**config.mk**
```make
export PLATFORM = asap7
export DESIGN_NAME = panel_debouncer
export DESIGN_NICKNAME = d
export VERILOG_FILES = /design/src/rtl/panel_pkg.sv /design/src/rtl/panel_debounce_chan.sv /design/src/rtl/panel_debouncer.sv
export SDC_FILE = /design/constraint.sdc
export NUM_CORES = 1
export LEC_CHECK = 0
export ABC_AREA = 0
export BUFFER_PORTS_ARGS = -buffer_cell BUFx2_ASAP7_75t_R
export CAP_MARGIN = 10
export CORE_UTILIZATION = 57
export CORNER = BC
export CTS_BUF_LIST = BUFx8_ASAP7_75t_R BUFx16f_ASAP7_75t_R
export DETAILED_ROUTE_END_ITERATION = 8
export PLACE_DENSITY_LB_ADDON = 0.1
export SYNTH_ARGS = -nofsm -noshare
export SYNTH_HDL_FRONTEND = slang
export SYNTH_SLANG_ARGS = --single-unit
```
**constraint.sdc**
```tcl
# times in ps, capacitances in fF
create_clock -name clk -period 875 [get_ports clk]
set_input_delay 87.5 -clock clk [delete_from_list [all_inputs] [get_ports clk]]
set_output_delay 87.5 -clock clk [all_outputs]
set_load 0.5 [all_outputs]
```
**src/rtl/panel_pkg.sv**
```systemverilog
// Shared front-panel switch definitions: channel indices, channel count and
// default debounce/auto-repeat settings. REPEAT mask bits follow the index map.
package panel_pkg;

    localparam int unsigned PANEL_NSW = 12;

    localparam int unsigned SW_NPRWON   = 0;
    localparam int unsigned SW_LOCK     = 1;
    localparam int unsigned SW_RESET_IN = 2;
    localparam int unsigned SW_START    = 3;
    localparam int unsigned SW_STOP     = 4;
    localparam int unsigned SW_CONT     = 5;
    localparam int unsigned SW_STEP     = 6;
    localparam int unsigned SW_INC_ADDR = 7;
    localparam int unsigned SW_DEP_MEM  = 8;
    localparam int unsigned SW_DEP_IO   = 9;
    localparam int unsigned SW_EXAM_MEM = 10;
    localparam int unsigned SW_EXAM_IO  = 11;

    localparam int unsigned PANEL_DEBOUNCE_CYCLES = 4000;

    // Auto-repeat only makes sense for single-step and address increment.
    localparam logic [PANEL_NSW-1:0] PANEL_REPEAT_MASK =
        (PANEL_NSW'(1) << SW_STEP) | (PANEL_NSW'(1) << SW_INC_ADDR);

endpackage

```
**src/rtl/panel_debounce_chan.sv**
```systemverilog
// One switch channel: two-flop synchroniser, stability counter, debounced level
// and press/release strobes. Auto-repeat under PANEL_DEBOUNCER_AUTOREPEAT_EN.
module panel_debounce_chan
    import panel_pkg::*;
#(
    parameter int unsigned DEBOUNCE_CYCLES = PANEL_DEBOUNCE_CYCLES
`ifdef PANEL_DEBOUNCER_AUTOREPEAT_EN
    ,
    parameter int unsigned REPEAT_DELAY  = 200000,
    parameter int unsigned REPEAT_PERIOD = 50000,
    parameter bit          REPEAT_EN     = 1'b0
`endif
) (
    input  logic clk,
    input  logic reset,
    input  logic i_raw,
    output logic o_db,
    output logic o_press,
    output logic o_release,
    output logic o_press_nxt_c
);

    localparam int unsigned      CNT_W    = $clog2(DEBOUNCE_CYCLES + 1);
    localparam logic [CNT_W-1:0] CNT_LAST = CNT_W'(DEBOUNCE_CYCLES - 1);

    logic             r_s1;
    logic             r_s2;
    logic             r_db;
    logic             r_press;
    logic             r_release;
    logic [CNT_W-1:0] r_cnt;
    logic [CNT_W-1:0] w_cnt_nxt;
    logic             w_accept;
    logic             w_rpt_fire;

    always_ff @(posedge clk or posedge reset) begin
        if (reset) begin
            r_s1 <= 1'b1;
            r_s2 <= 1'b1;
        end else begin
            r_s1 <= i_raw;
            r_s2 <= r_s1;
        end
    end

    // Any sample matching the current level restarts the stability count.
    always_comb begin
        w_accept  = 1'b0;
        w_cnt_nxt = '0;
        if (r_s2 != r_db) begin
            if (r_cnt == CNT_LAST) begin
                w_accept = 1'b1;
            end else begin
                w_cnt_nxt = r_cnt + CNT_W'(1);
            end
        end
    end

    assign o_press_nxt_c = (w_accept & ~r_s2) | w_rpt_fire;

    always_ff @(posedge clk or posedge reset) begin
        if (reset) begin
            r_cnt     <= '0;
            r_db      <= 1'b1;
            r_press   <= 1'b0;
            r_release <= 1'b0;
        end else begin
            r_cnt     <= w_cnt_nxt;
            r_press   <= o_press_nxt_c;
            r_release <= w_accept & r_s2;
            if (w_accept) begin
                r_db <= r_s2;
            end
        end
    end

`ifdef PANEL_DEBOUNCER_AUTOREPEAT_EN
    if (REPEAT_EN) begin : g_rpt
        localparam int unsigned RPT_MAX =
            (REPEAT_DELAY > REPEAT_PERIOD) ? REPEAT_DELAY : REPEAT_PERIOD;
        localparam int unsigned RPT_W = $clog2(RPT_MAX + 1);

        logic [RPT_W-1:0] r_rpt_cnt;
        logic             r_rpt_first;
        logic [RPT_W-1:0] w_rpt_limit;

        // First repeat waits the long delay, later ones the shorter period.
        assign w_rpt_limit = r_rpt_first ? RPT_W'(REPEAT_DELAY - 1)
                                         : RPT_W'(REPEAT_PERIOD - 1);
        assign w_rpt_fire  = ~r_db & ~w_accept & (r_rpt_cnt == w_rpt_limit);

        always_ff @(posedge clk or posedge reset) begin
            if (reset) begin
                r_rpt_cnt   <= '0;
                r_rpt_first <= 1'b1;
            end else if (r_db || w_accept) begin
                r_rpt_cnt   <= '0;
                r_rpt_first <= 1'b1;
            end else if (w_rpt_fire) begin
                r_rpt_cnt   <= '0;
                r_rpt_first <= 1'b0;
            end else begin
                r_rpt_cnt   <= r_rpt_cnt + RPT_W'(1);
            end
        end
    end else begin : g_no_rpt
        assign w_rpt_fire = 1'b0;
    end
`else
    assign w_rpt_fire = 1'b0;
`endif

    assign o_db      = r_db;
    assign o_press   = r_press;
    assign o_release = r_release;

endmodule

```
**src/rtl/panel_debouncer.sv**
```systemverilog
// Front-panel switch conditioner: N independent debounce channels plus a
// registered any-press strobe. Optional auto-repeat: PANEL_DEBOUNCER_AUTOREPEAT_EN.
module panel_debouncer
    import panel_pkg::*;
#(
    parameter int unsigned  N               = PANEL_NSW,
    parameter int unsigned  DEBOUNCE_CYCLES = PANEL_DEBOUNCE_CYCLES,
    parameter int unsigned  REPEAT_DELAY    = 200000,
    parameter int unsigned  REPEAT_PERIOD   = 50000,
    parameter logic [N-1:0] REPEAT_MASK     = N'(PANEL_REPEAT_MASK)
) (
    input  logic         clk,
    input  logic         reset,
    input  logic [N-1:0] sw_raw,
    output logic [N-1:0] sw_db,
    output logic [N-1:0] sw_press,
    output logic [N-1:0] sw_release,
    output logic         any_press
);

    logic [N-1:0] w_press_nxt;
    logic         r_any_press;

    for (genvar i = 0; i < N; i++) begin : g_chan
        panel_debounce_chan #(
            .DEBOUNCE_CYCLES (DEBOUNCE_CYCLES)
`ifdef PANEL_DEBOUNCER_AUTOREPEAT_EN
            ,
            .REPEAT_DELAY    (REPEAT_DELAY),
            .REPEAT_PERIOD   (REPEAT_PERIOD),
            .REPEAT_EN       (REPEAT_MASK[i])
`endif
        ) u_chan (
            .clk           (clk),
            .reset         (reset),
            .i_raw         (sw_raw[i]),
            .o_db          (sw_db[i]),
            .o_press       (sw_press[i]),
            .o_release     (sw_release[i]),
            .o_press_nxt_c (w_press_nxt[i])
        );
    end

    // Registered from the channels' next-press terms so it aligns with sw_press.
    always_ff @(posedge clk or posedge reset) begin
        if (reset) begin
            r_any_press <= 1'b0;
        end else begin
            r_any_press <= |w_press_nxt;
        end
    end

    assign any_press = r_any_press;

endmodule
```
==> results.cfg, run 1 <==
[outcome]
result_of_the_run = finished, final reports clean

[sta]
tightestPinTransition_ps = 150
finClkSkew_ps = 4.07
setup_repair_after_global_routing_missed_its_margin = no
finalMaxSlewViolations = 0
hold_viol_final = 0
maxSlewHeadroom = 0.533
final_worst_path_cycle_share = 0.267
timing.final.crit_period_ps = 234
final-setup-viol-count = 0
clock.fmax_mhz = 4280
setup_tns_ps = 0

[hold_path]
worst_hold_path_type = input port to flop
min_path_cells = 1
holdCritStartpoint = sw_raw[10]
hold_path_end = g_chan[10].u_chan.r_s1

[pwr]
power_per_unit_of_standard_cell_area_nw_per_um2 = 3600
irDropWorstVdd_uv = 1650
post_route_total_power_mw = 0.555
power_leakage_nw = 68.8

[drt]
route.detailed.wl_per_inst_um = 1.57
drtPass1Iterations = 4
remaining_drc_errors = 0
vias = 7747
wl_um = 1860
viasPerCell = 6.52
routedLengthm2_um = 766
m3_wirelength_um = 912
final_antenna_net_count = 0
m4_wirelength_um = 123
drt_first_iter_violations = 205

[clocking]
cts_buffer_depth = 3
cts.sink_count = 205
post_cts_resize_count = 0
cts_hold_buffers = 0
cts_htree_levels = 1
post-cts-setup-buffers = 0
numCtsBuffers = 24
clock_latency_ps = 61
cts_tree = built
clk_root_buffer_cell = BUFx8_ASAP7_75t_R
clkTransAtPathRegs_ps = 12

[grt]
grt_pass1_vias = 7214
wire_length_of_the_first_global_routing_pass_um = 3180
grt-ovfl-total = 0
grt_max_degree = 98
globalRouteTotalUtil = 0.0754

[critical_path]
rrSetupSlack_ps = 646
critical_path_required_ps = 788
worstReg2RegStart = g_chan[4].u_chan.r_cnt[0]
arrival_ps = 146
cpMaxStageDelayCell = DFFASRHQNx1_ASAP7_75t_R
combined_buffer_and_inverter_count_along_the_critical_path = 2
worstSetupPathType = flop to output pin
r2r_cells = 5
critical_path.startpoint_type = flop
critical-path-max-stage-delay_ps = 52
path_cells = INVx1 > BUFx2
path_max_fanout = 4
cpLargestDelayFamily = flip-flops
timing.critical_path.to_type = output pin
worstSetupStartpoint = g_chan[2].u_chan.o_db
worstReg2RegEnd = g_chan[4].u_chan.r_cnt[9]

[logic_synthesis]
synth_comb_area_leader = simple AND/OR/NAND/NOR gates
syn-cell-area_sq_um = 136
synth_top_area_cells = DFFASRHQNx1_ASAP7_75t_R 57%, AND3x1_ASAP7_75t_R 7.1%, XOR2x2_ASAP7_75t_R 5.8%
post_synthesis_register_bit_count = 205
netlist.area_leader.share = 0.572
synth_compound_area_frac = 0.0419
synthDominantAreaCellType = DFFASRHQNx1_ASAP7_75t_R
async_set_or_reset_register_ratio_after_synthesis = 1.00
post_synth_and_or_nand_nor_area_fraction = 0.268
synth-seq-area-share = 0.572
post-synth-top-count-cell = DFFASRHQNx1_ASAP7_75t_R
commonest_cells_post_synth = 205 x DFFASRHQNx1_ASAP7_75t_R, 110 x AND3x1_ASAP7_75t_R, 80 x INVx1_ASAP7_75t_R
synth_area_per_cell_sq_um = 0.164
area_share_of_xor_xnor_cells_in_the_synthesized_design = 0.0649
synth-main-ff-cell = DFFASRHQNx1_ASAP7_75t_R
ys_types = 26
yosysWarningCount = 1
count_of_mapped_cells_out_of_synthesis = 828
yosys.area_share.adder = 0

[floorplan]
initial_utilization = 0.584
dieWidth_um = 17.4
fp.coreArea_sq_um = 233
row_count = 56
floorplan.die_area_sq_um = 304
die_y_um = 17.4
ioPinCount = 51

[flow_run]
cap_viol_max_count = 0

[placement]
post-dp-hpwl_um = 1270
routabilityCongestion = 0.526
placement.io_buffers = 50

[finish]
number_of_fill_cells = 1216
drive_gt1_frac = 0.248
area_growth_syn_to_layout_pct = 13.7
numnets_final = 1078
antenna-diode-count = 0
==> flip-flops by register name (all words and copies together), names as in the netlist <==
| register | flops |
|---|---|
| g_chan.u_chan.o_press | 12 |
| any_press | 1 |
| g_chan.u_chan.r_cnt | 144 |
| g_chan.u_chan.r_s1 | 12 |
| g_chan.u_chan.o_db | 12 |
| g_chan.u_chan.r_s2 | 12 |
| g_chan.u_chan.o_release | 12 |
==> routing by layer <==
| metal | up-vias | track usage | share of wire |
|---|---|---|---|
| M1 | 2988 | - | - |
| M2 | 4411 | 0.187 | 0.41 |
| M3 | 284 | 0.148 | 0.49 |
| M4 | 64 | 0.0178 | 0.066 |
| M5 | 0 | 0.0201 | 0.032 |
| M6 | 0 | 0 | 0 |
| M7 | - | 0 | 0 |
==> cells by family (layout without fill, tap and decap cells) <==
family,Yosys count,after routing
XOR/XNOR,55,55
buffers and inverters,128,173
AND/OR/NAND/NOR,389,389
other,1,205
AO/OA/AOI/OAI,50,50
flip-flops,205,205
==> cell usage in the layout, fill, tap and decap left out, types with 2 or more instances in the layout <==
| cell | count |
|---|---|
| AND3x2_ASAP7_75t_R | 9 |
| XOR2x2_ASAP7_75t_R | 49 |
| INVx2_ASAP7_75t_R | 4 |
| OR3x1_ASAP7_75t_R | 49 |
| AO33x2_ASAP7_75t_R | 2 |
| BUFx2_ASAP7_75t_R | 50 |
| AND2x4_ASAP7_75t_R | 16 |
| AND3x1_ASAP7_75t_R | 110 |
| NAND2x1_ASAP7_75t_R | 65 |
| AND2x2_ASAP7_75t_R | 33 |
| OR3x4_ASAP7_75t_R | 2 |
| OR2x2_ASAP7_75t_R | 40 |
| OR4x1_ASAP7_75t_R | 22 |
| OR5x1_ASAP7_75t_R | 25 |
| OR4x2_ASAP7_75t_R | 3 |
| BUFx8_ASAP7_75t_R | 33 |
| DFFASRHQNx1_ASAP7_75t_R | 205 |
| OAI21x1_ASAP7_75t_R | 31 |
| XNOR2x2_ASAP7_75t_R | 6 |
| TIEHIx1_ASAP7_75t_R | 205 |
| OA21x2_ASAP7_75t_R | 16 |
| NOR2x1_ASAP7_75t_R | 14 |
| INVx1_ASAP7_75t_R | 83 |
==> worst max-delay path by stage <==
stage	endpoint	slack [ps]	cells after the start
floorplan	g_chan[0].u_chan.o_db	217	1
global placement	g_chan[7].u_chan.r_s1	620	3
detailed placement	g_chan[1].u_chan.r_s1	623	3
CTS	sw_db[0]	639	2
global route	sw_db[2]	634	2
finish	sw_db[2]	641	2
==> cell type report <==
type	instances	area (sq um)	area share
clock buffers	33	5.77	0.0374
clock inverters	6	0.292	0.00189
inverters	82	3.65	0.0236
multi-input cells	494	50.9	0.330
flip-flops and latches	205	77.7	0.503
well taps	112	3.27	0.0211
tie cells	205	8.97	0.0581
repair buffers	52	3.88	0.0251
==> worst register-to-register path, stage delays in order, from the launching register on <==
cell	delay (ps)
DFFASRHQNx1_ASAP7_75t_R	57
OR5x1_ASAP7_75t_R	54
OR4x1_ASAP7_75t_R	40
OR2x2_ASAP7_75t_R	24
XOR2x2_ASAP7_75t_R	26
AND2x4_ASAP7_75t_R	13
==> stage by stage <==
step                      instances  worst slack (ps)  cell area (sq um)   util  hold WS [ps]
after floorplan                1032               217                145      -          30.8
after global placement         1150               620                148  0.638          30.9
after detailed placement       1150               623                148  0.638          31.0
after CTS                      1189               639                154  0.664          22.0
after global routing           1189               634                154  0.664          20.0
final                          1189               641                154  0.664          24.7
==> power breakdown <==
| part | total [mW] | switching (mW) | internal (mW) | leakage (nW) |
|---|---|---|---|---|
| Clock | 0.290 | 0.120 | 0.171 | 5.15 |
| Sequential | 0.227 | 0.00885 | 0.218 | 21.1 |
| Combinational | 0.0379 | 0.0239 | 0.0139 | 42.5 |
Power figures use the tool's default switching activity.
==> run 2, diff against run 1 <==
==> constraint.sdc (replaced) <==
# times in ps, capacitances in fF
create_clock -name clk -period 217 [get_ports clk]
set_input_delay 21.7 -clock clk [delete_from_list [all_inputs] [get_ports clk]]
set_output_delay 21.7 -clock clk [all_outputs]
set_load 0.5 [all_outputs]
==> run 2 against run 1 <==
  * Combinational power grew to 5.8 times the previous value
  * Clock skew grew 2.5 ps
  * Cell area grew 4.9%
  * Cell count grew 8.2%
  * Die area is the same
  * Global-route usage grew 0.79 points
  * Register-to-register slack lost 630 ps
  * Core utilization grew 3.3 points
  * Flip-flop and latch count is the same
  * Largest power group unchanged
  * Clock power grew to 3.8 times the previous value
  * Clock-buffer cell count shrank 5
  * Worst setup slack lost 630 ps
==> results.cfg, run 2 (same netlist as run 1, synthesis figures left out) <==
[hold_path]
holdCritStartpoint = sw_raw[3]
worst_hold_path_type = input port to flop

[placement]
placement.io_buffers = 50
post-dp-hpwl_um = 1450
routabilityCongestion = 0.542

[finish]
numnets_final = 1179
antenna-diode-count = 0
number_of_fill_cells = 1221
area_growth_syn_to_layout_pct = 19.3
max_flop_register = g_chan.u_chan.r_cnt
flip_flop_count_of_the_largest_register_after_layout = 144
drive_gt1_frac = 0.309
layout_common_cells = 205 x DFFASRHQNx1_ASAP7_75t_R, 205 x TIEHIx1_ASAP7_75t_R, 110 x AND3x1_ASAP7_75t_R

[drt]
route.detailed.wl_per_inst_um = 1.59
viasPerCell = 6.47
remaining_drc_errors = 0
wl_um = 2050
drt_first_iter_violations = 169
final_antenna_net_count = 0
drtPass1Iterations = 4
vias = 8315

[clocking]
cts_tree = built
clock_latency_ps = 63
cts_htree_levels = 1
numCtsBuffers = 24
cts_buffer_depth = 3
clk_root_buffer_cell = BUFx8_ASAP7_75t_R
clkTransAtPathRegs_ps = 13
cts.sink_count = 205

[critical_path]
worstReg2RegStart = g_chan[11].u_chan.r_cnt[7]
critical_path.startpoint_type = flop
worstSetupPathType = flop to flop
arrival_ps = 250
critical_path_required_ps = 262
worstSetupStartpoint = g_chan[11].u_chan.r_cnt[7]
rrSetupSlack_ps = 11
timing.critical_path.to_type = flop
path_max_fanout = 5

[pwr]
power_per_unit_of_standard_cell_area_nw_per_um2 = 13600
power_leakage_nw = 76.1
irDropWorstVdd_uv = 7160

[floorplan]
die_y_um = 17.4
fp.coreArea_sq_um = 233
floorplan.die_area_sq_um = 304
initial_utilization = 0.584
ioPinCount = 51
dieWidth_um = 17.4
row_count = 56

[grt]
layer_carrying_the_most_global_route_usage = M2
grt_pass1_vias = 7622
globalRoutem4Util = 0.0206
grtUsagem3 = 0.169
grtUsagem2 = 0.203
wire_length_of_the_first_global_routing_pass_um = 3460
globalRouteTotalUtil = 0.0833
grt-ovfl-total = 0
grt_max_degree = 36

[sta]
hold_viol_final = 0
setup_repair_after_global_routing_missed_its_margin = no
final_worst_path_cycle_share = 0.948
finClkSkew_ps = 6.61
hold-worst-slack_ps = 4.80
timing.final.crit_period_ps = 206
final-setup-viol-count = 0
tightestPinTransition_ps = 97.1
finalMaxSlewViolations = 0
maxSlewHeadroom = 0.696
clock.fmax_mhz = 4860
setup_tns_ps = 0

[flow_run]
cap_viol_max_count = 0

[outcome]
result_of_the_run = finished, final reports clean
## run 2: critical path, cell delays in order (launching register included)
cell,delay [ps]
DFFASRHQNx1_ASAP7_75t_R,50
OR3x1_ASAP7_75t_R,27
OR5x1_ASAP7_75t_R,46
OA33x2_ASAP7_75t_R,33
NAND3x1_ASAP7_75t_R,17
OR4x2_ASAP7_75t_R,15
## run 2: through the flow
stage	instances	area (sq um)	utilization	total power [mW]	setup slack, ps
floorplan	1032	145	-	1.06	0.773
global placement	1199	153	0.657	1.12	16.8
detailed placement	1199	153	0.657	1.12	14.5
CTS	1286	162	0.696	2.22	12.0
global route	1286	162	0.696	2.28	7.95
finish	1286	162	0.696	2.21	11.3
## run 2: what timing repair did
item	CTS	global route
setup buffers	0	0
resized for setup	0	0
endpoints found under the hold margin	42	0
hold buffers	52	0
## run 2: path summary, 6_finish.rpt
path	to	cells after the start
max	any_press	5
min	g_chan[3].u_chan.r_s1	5
max reg2reg	any_press	5
min reg2reg	g_chan[10].u_chan.r_s2	1
max in group asynchronous	g_chan[5].u_chan.r_cnt[11]	7
min in group asynchronous	g_chan[2].u_chan.r_cnt[1]	5
## run 2: layout make-up
class | count | area [sq um] | area share
clock buffer | 28 | 5.04 | 0.0311
clock inverter | 7 | 0.335 | 0.00207
inverter | 82 | 3.66 | 0.0226
multi-input combinational | 494 | 50.9 | 0.314
sequential | 205 | 77.7 | 0.479
tap | 112 | 3.27 | 0.0202
tie | 205 | 8.97 | 0.0553
timing repair buffer | 153 | 12.2 | 0.0752
## run 2: power by group
group / switching (mW) / total, mW / internal [mW]
registers: 0.0207 / 0.900 / 0.879
logic: 0.125 / 0.220 / 0.0954
clock network: 0.477 / 1.09 / 0.608
## run 2: metal layers
layer  vias up  wire length [um]
M6           0                 0
M3         342              1020
M4          60               146
M1        3186                 -
M7           -                 0
M2        4727               819
M5           0                60
==> run 3, diff against run 2 <==
--- a/config.mk
+++ b/config.mk
@@ -13,6 +13,7 @@
 export CTS_BUF_LIST = BUFx8_ASAP7_75t_R BUFx16f_ASAP7_75t_R
 export DETAILED_ROUTE_END_ITERATION = 8
 export PLACE_DENSITY_LB_ADDON = 0.1
+export RECOVER_POWER = 50
 export SYNTH_ARGS = -nofsm -noshare
 export SYNTH_HDL_FRONTEND = slang
 export SYNTH_SLANG_ARGS = --single-unit
==> run 3 against run 2 <==
  * Core utilization shrank 0.18 points
  * Sequential share of layout area grew 0.13 points
  * Cell area shrank 0.26%
  * Combinational power is essentially flat
  * Wire length is essentially flat
  * Worst setup slack lost 0.43 ps
  * First-iteration DRC count shrank 10%
  * Largest cell class unchanged
  * Die area is the same
  * Clock power is essentially flat
  * Global-route usage is the same
  * Critical path type unchanged
  * Sequential power is essentially flat
  * Maximum frequency shrank 0.21%
==> results.cfg, run 3 (same netlist as run 1, synthesis figures left out) <==
[drt]
viasPerCell = 6.47
route.detailed.wl_per_inst_um = 1.59
drtPass1Iterations = 4
vias = 8315
wl_um = 2050
remaining_drc_errors = 0
drt_first_iter_violations = 152
final_antenna_net_count = 0

[finish]
layout_common_cells = 205 x DFFASRHQNx1_ASAP7_75t_R, 205 x TIEHIx1_ASAP7_75t_R, 112 x BUFx2_ASAP7_75t_R
fin_area_sq_um = 162
numnets_final = 1179
max_flop_register = g_chan.u_chan.r_cnt
drive_gt1_frac = 0.308
antenna-diode-count = 0
area_growth_syn_to_layout_pct = 19.0
number_of_fill_cells = 1227
flip_flop_count_of_the_largest_register_after_layout = 144

[sta]
final-setup-viol-count = 0
post-route-worst-setup-slack_ps = 10.9
timing.final.crit_period_ps = 206
maxSlewHeadroom = 0.205
hold_viol_final = 0
finClkSkew_ps = 6.61
clock.fmax_mhz = 4850
setup_tns_ps = 0
setup_repair_after_global_routing_missed_its_margin = no
tightestPinTransition_ps = 255
finalMaxSlewViolations = 0
hold-worst-slack_ps = 4.62
final_worst_path_cycle_share = 0.950

[hold_path]
worst_hold_path_type = input port to flop

[critical_path]
cpLargestDelayFamily = simple AND/OR/NAND/NOR gates
critical_path_required_ps = 262
arrival_ps = 251
cpMaxStageDelayCell = DFFASRHQNx1_ASAP7_75t_R
combined_buffer_and_inverter_count_along_the_critical_path = 0
worstSetupPathType = flop to flop
path_max_fanout = 5
critical-path-max-stage-delay_ps = 50
path_cells = OR3x1 > OR5x1 > OA33x2 > NAND3x1 > OR4x2
timing.critical_path.to_type = flop
critical_path.startpoint_type = flop

[floorplan]
fp.coreArea_sq_um = 233
floorplan.die_area_sq_um = 304
dieWidth_um = 17.4
initial_utilization = 0.584
row_count = 56
ioPinCount = 51
die_y_um = 17.4

[clocking]
clk_root_buffer_cell = BUFx8_ASAP7_75t_R
numCtsBuffers = 24
post-cts-setup-buffers = 0
clock_latency_ps = 63
clkTransAtPathRegs_ps = 13
cts.sink_count = 205
post_cts_resize_count = 0
cts_hold_buffers = 52
cts_buffer_depth = 3
cts_tree = built
cts_htree_levels = 1

[placement]
placed_cell_area_sq_um = 153
preCtsSetupSlack_ps = 14.5
placement.io_buffers = 50
post-dp-hpwl_um = 1450
routabilityCongestion = 0.542

[grt]
grt_pass1_vias = 7622
grt-ovfl-total = 0
globalRouteTotalUtil = 0.0833
wire_length_of_the_first_global_routing_pass_um = 3460
grt_max_degree = 36

[pwr]
post_route_total_power_mw = 2.20
power_leakage_nw = 75.6
power_per_unit_of_standard_cell_area_nw_per_um2 = 13600
irDropWorstVdd_uv = 7160

[outcome]
result_of_the_run = finished, final reports clean

[flow_run]
cap_viol_max_count = 0
run 3: cell types whose count changed in the layout (fill, tap and decap cells not counted):
cell	delta
BUFx2_ASAP7_75t_R	+10
INVx1_ASAP7_75t_R	+1
BUFx6f_ASAP7_75t_R	-4
BUFx3_ASAP7_75t_R	-6
INVx4_ASAP7_75t_R	-1
run 3: worst min-delay path, stage by stage:
cell               delay (ps)
BUFx2_ASAP7_75t_R          10
BUFx2_ASAP7_75t_R          12
BUFx2_ASAP7_75t_R          12
BUFx2_ASAP7_75t_R          12
BUFx2_ASAP7_75t_R          12
run 3: where the power goes:
group | internal (mW) | switching [mW] | leakage [nW]
logic | 0.0930 | 0.124 | 49.9
registers | 0.879 | 0.0207 | 21.1
clock network | 0.608 | 0.477 | 4.58
total | 1.58 | 0.622 | 75.6
run 3: layer usage:
layer  GRT usage  vias up  wire length, um
M5        0.0181        0               60
M1             -     3186                -
M4        0.0206       60              154
M6             0        0                0
M7             0        -                0
M2         0.203     4709              811
M3         0.169      360             1020
run 3: worst paths after layout:
check,endpoint,slack (ps),from,cells after the start
max reg2reg,any_press,11,g_chan[11].u_chan.r_cnt[7],5
max,any_press,11,g_chan[11].u_chan.r_cnt[7],5
min,g_chan[3].u_chan.r_s1,5,sw_raw[3],5
max in group asynchronous,g_chan[9].u_chan.o_db,18,reset,6
min in group asynchronous,g_chan[2].u_chan.r_cnt[1],57,reset,5
min reg2reg,g_chan[10].u_chan.r_s2,29,g_chan[10].u_chan.r_s1,1
run 3: area by class of cell:
class                      count  area (sq um)  area share
inverter                      82          3.62      0.0224
multi-input combinational    494          50.9       0.315
timing repair buffer         153          11.8      0.0731
clock buffer                  28          5.04      0.0312
clock inverter                 7         0.335     0.00207
tap                          112          3.27      0.0202
tie                          205          8.97      0.0555
sequential                   205          77.7       0.481
run 3: per-stage QoR:
stage	cells	util
2_1_floorplan	1032	-
3_3_place_gp	1199	0.657
3_5_place_dp	1199	0.657
4_1_cts	1286	0.696
5_1_grt	1286	0.695
6_report	1286	0.695
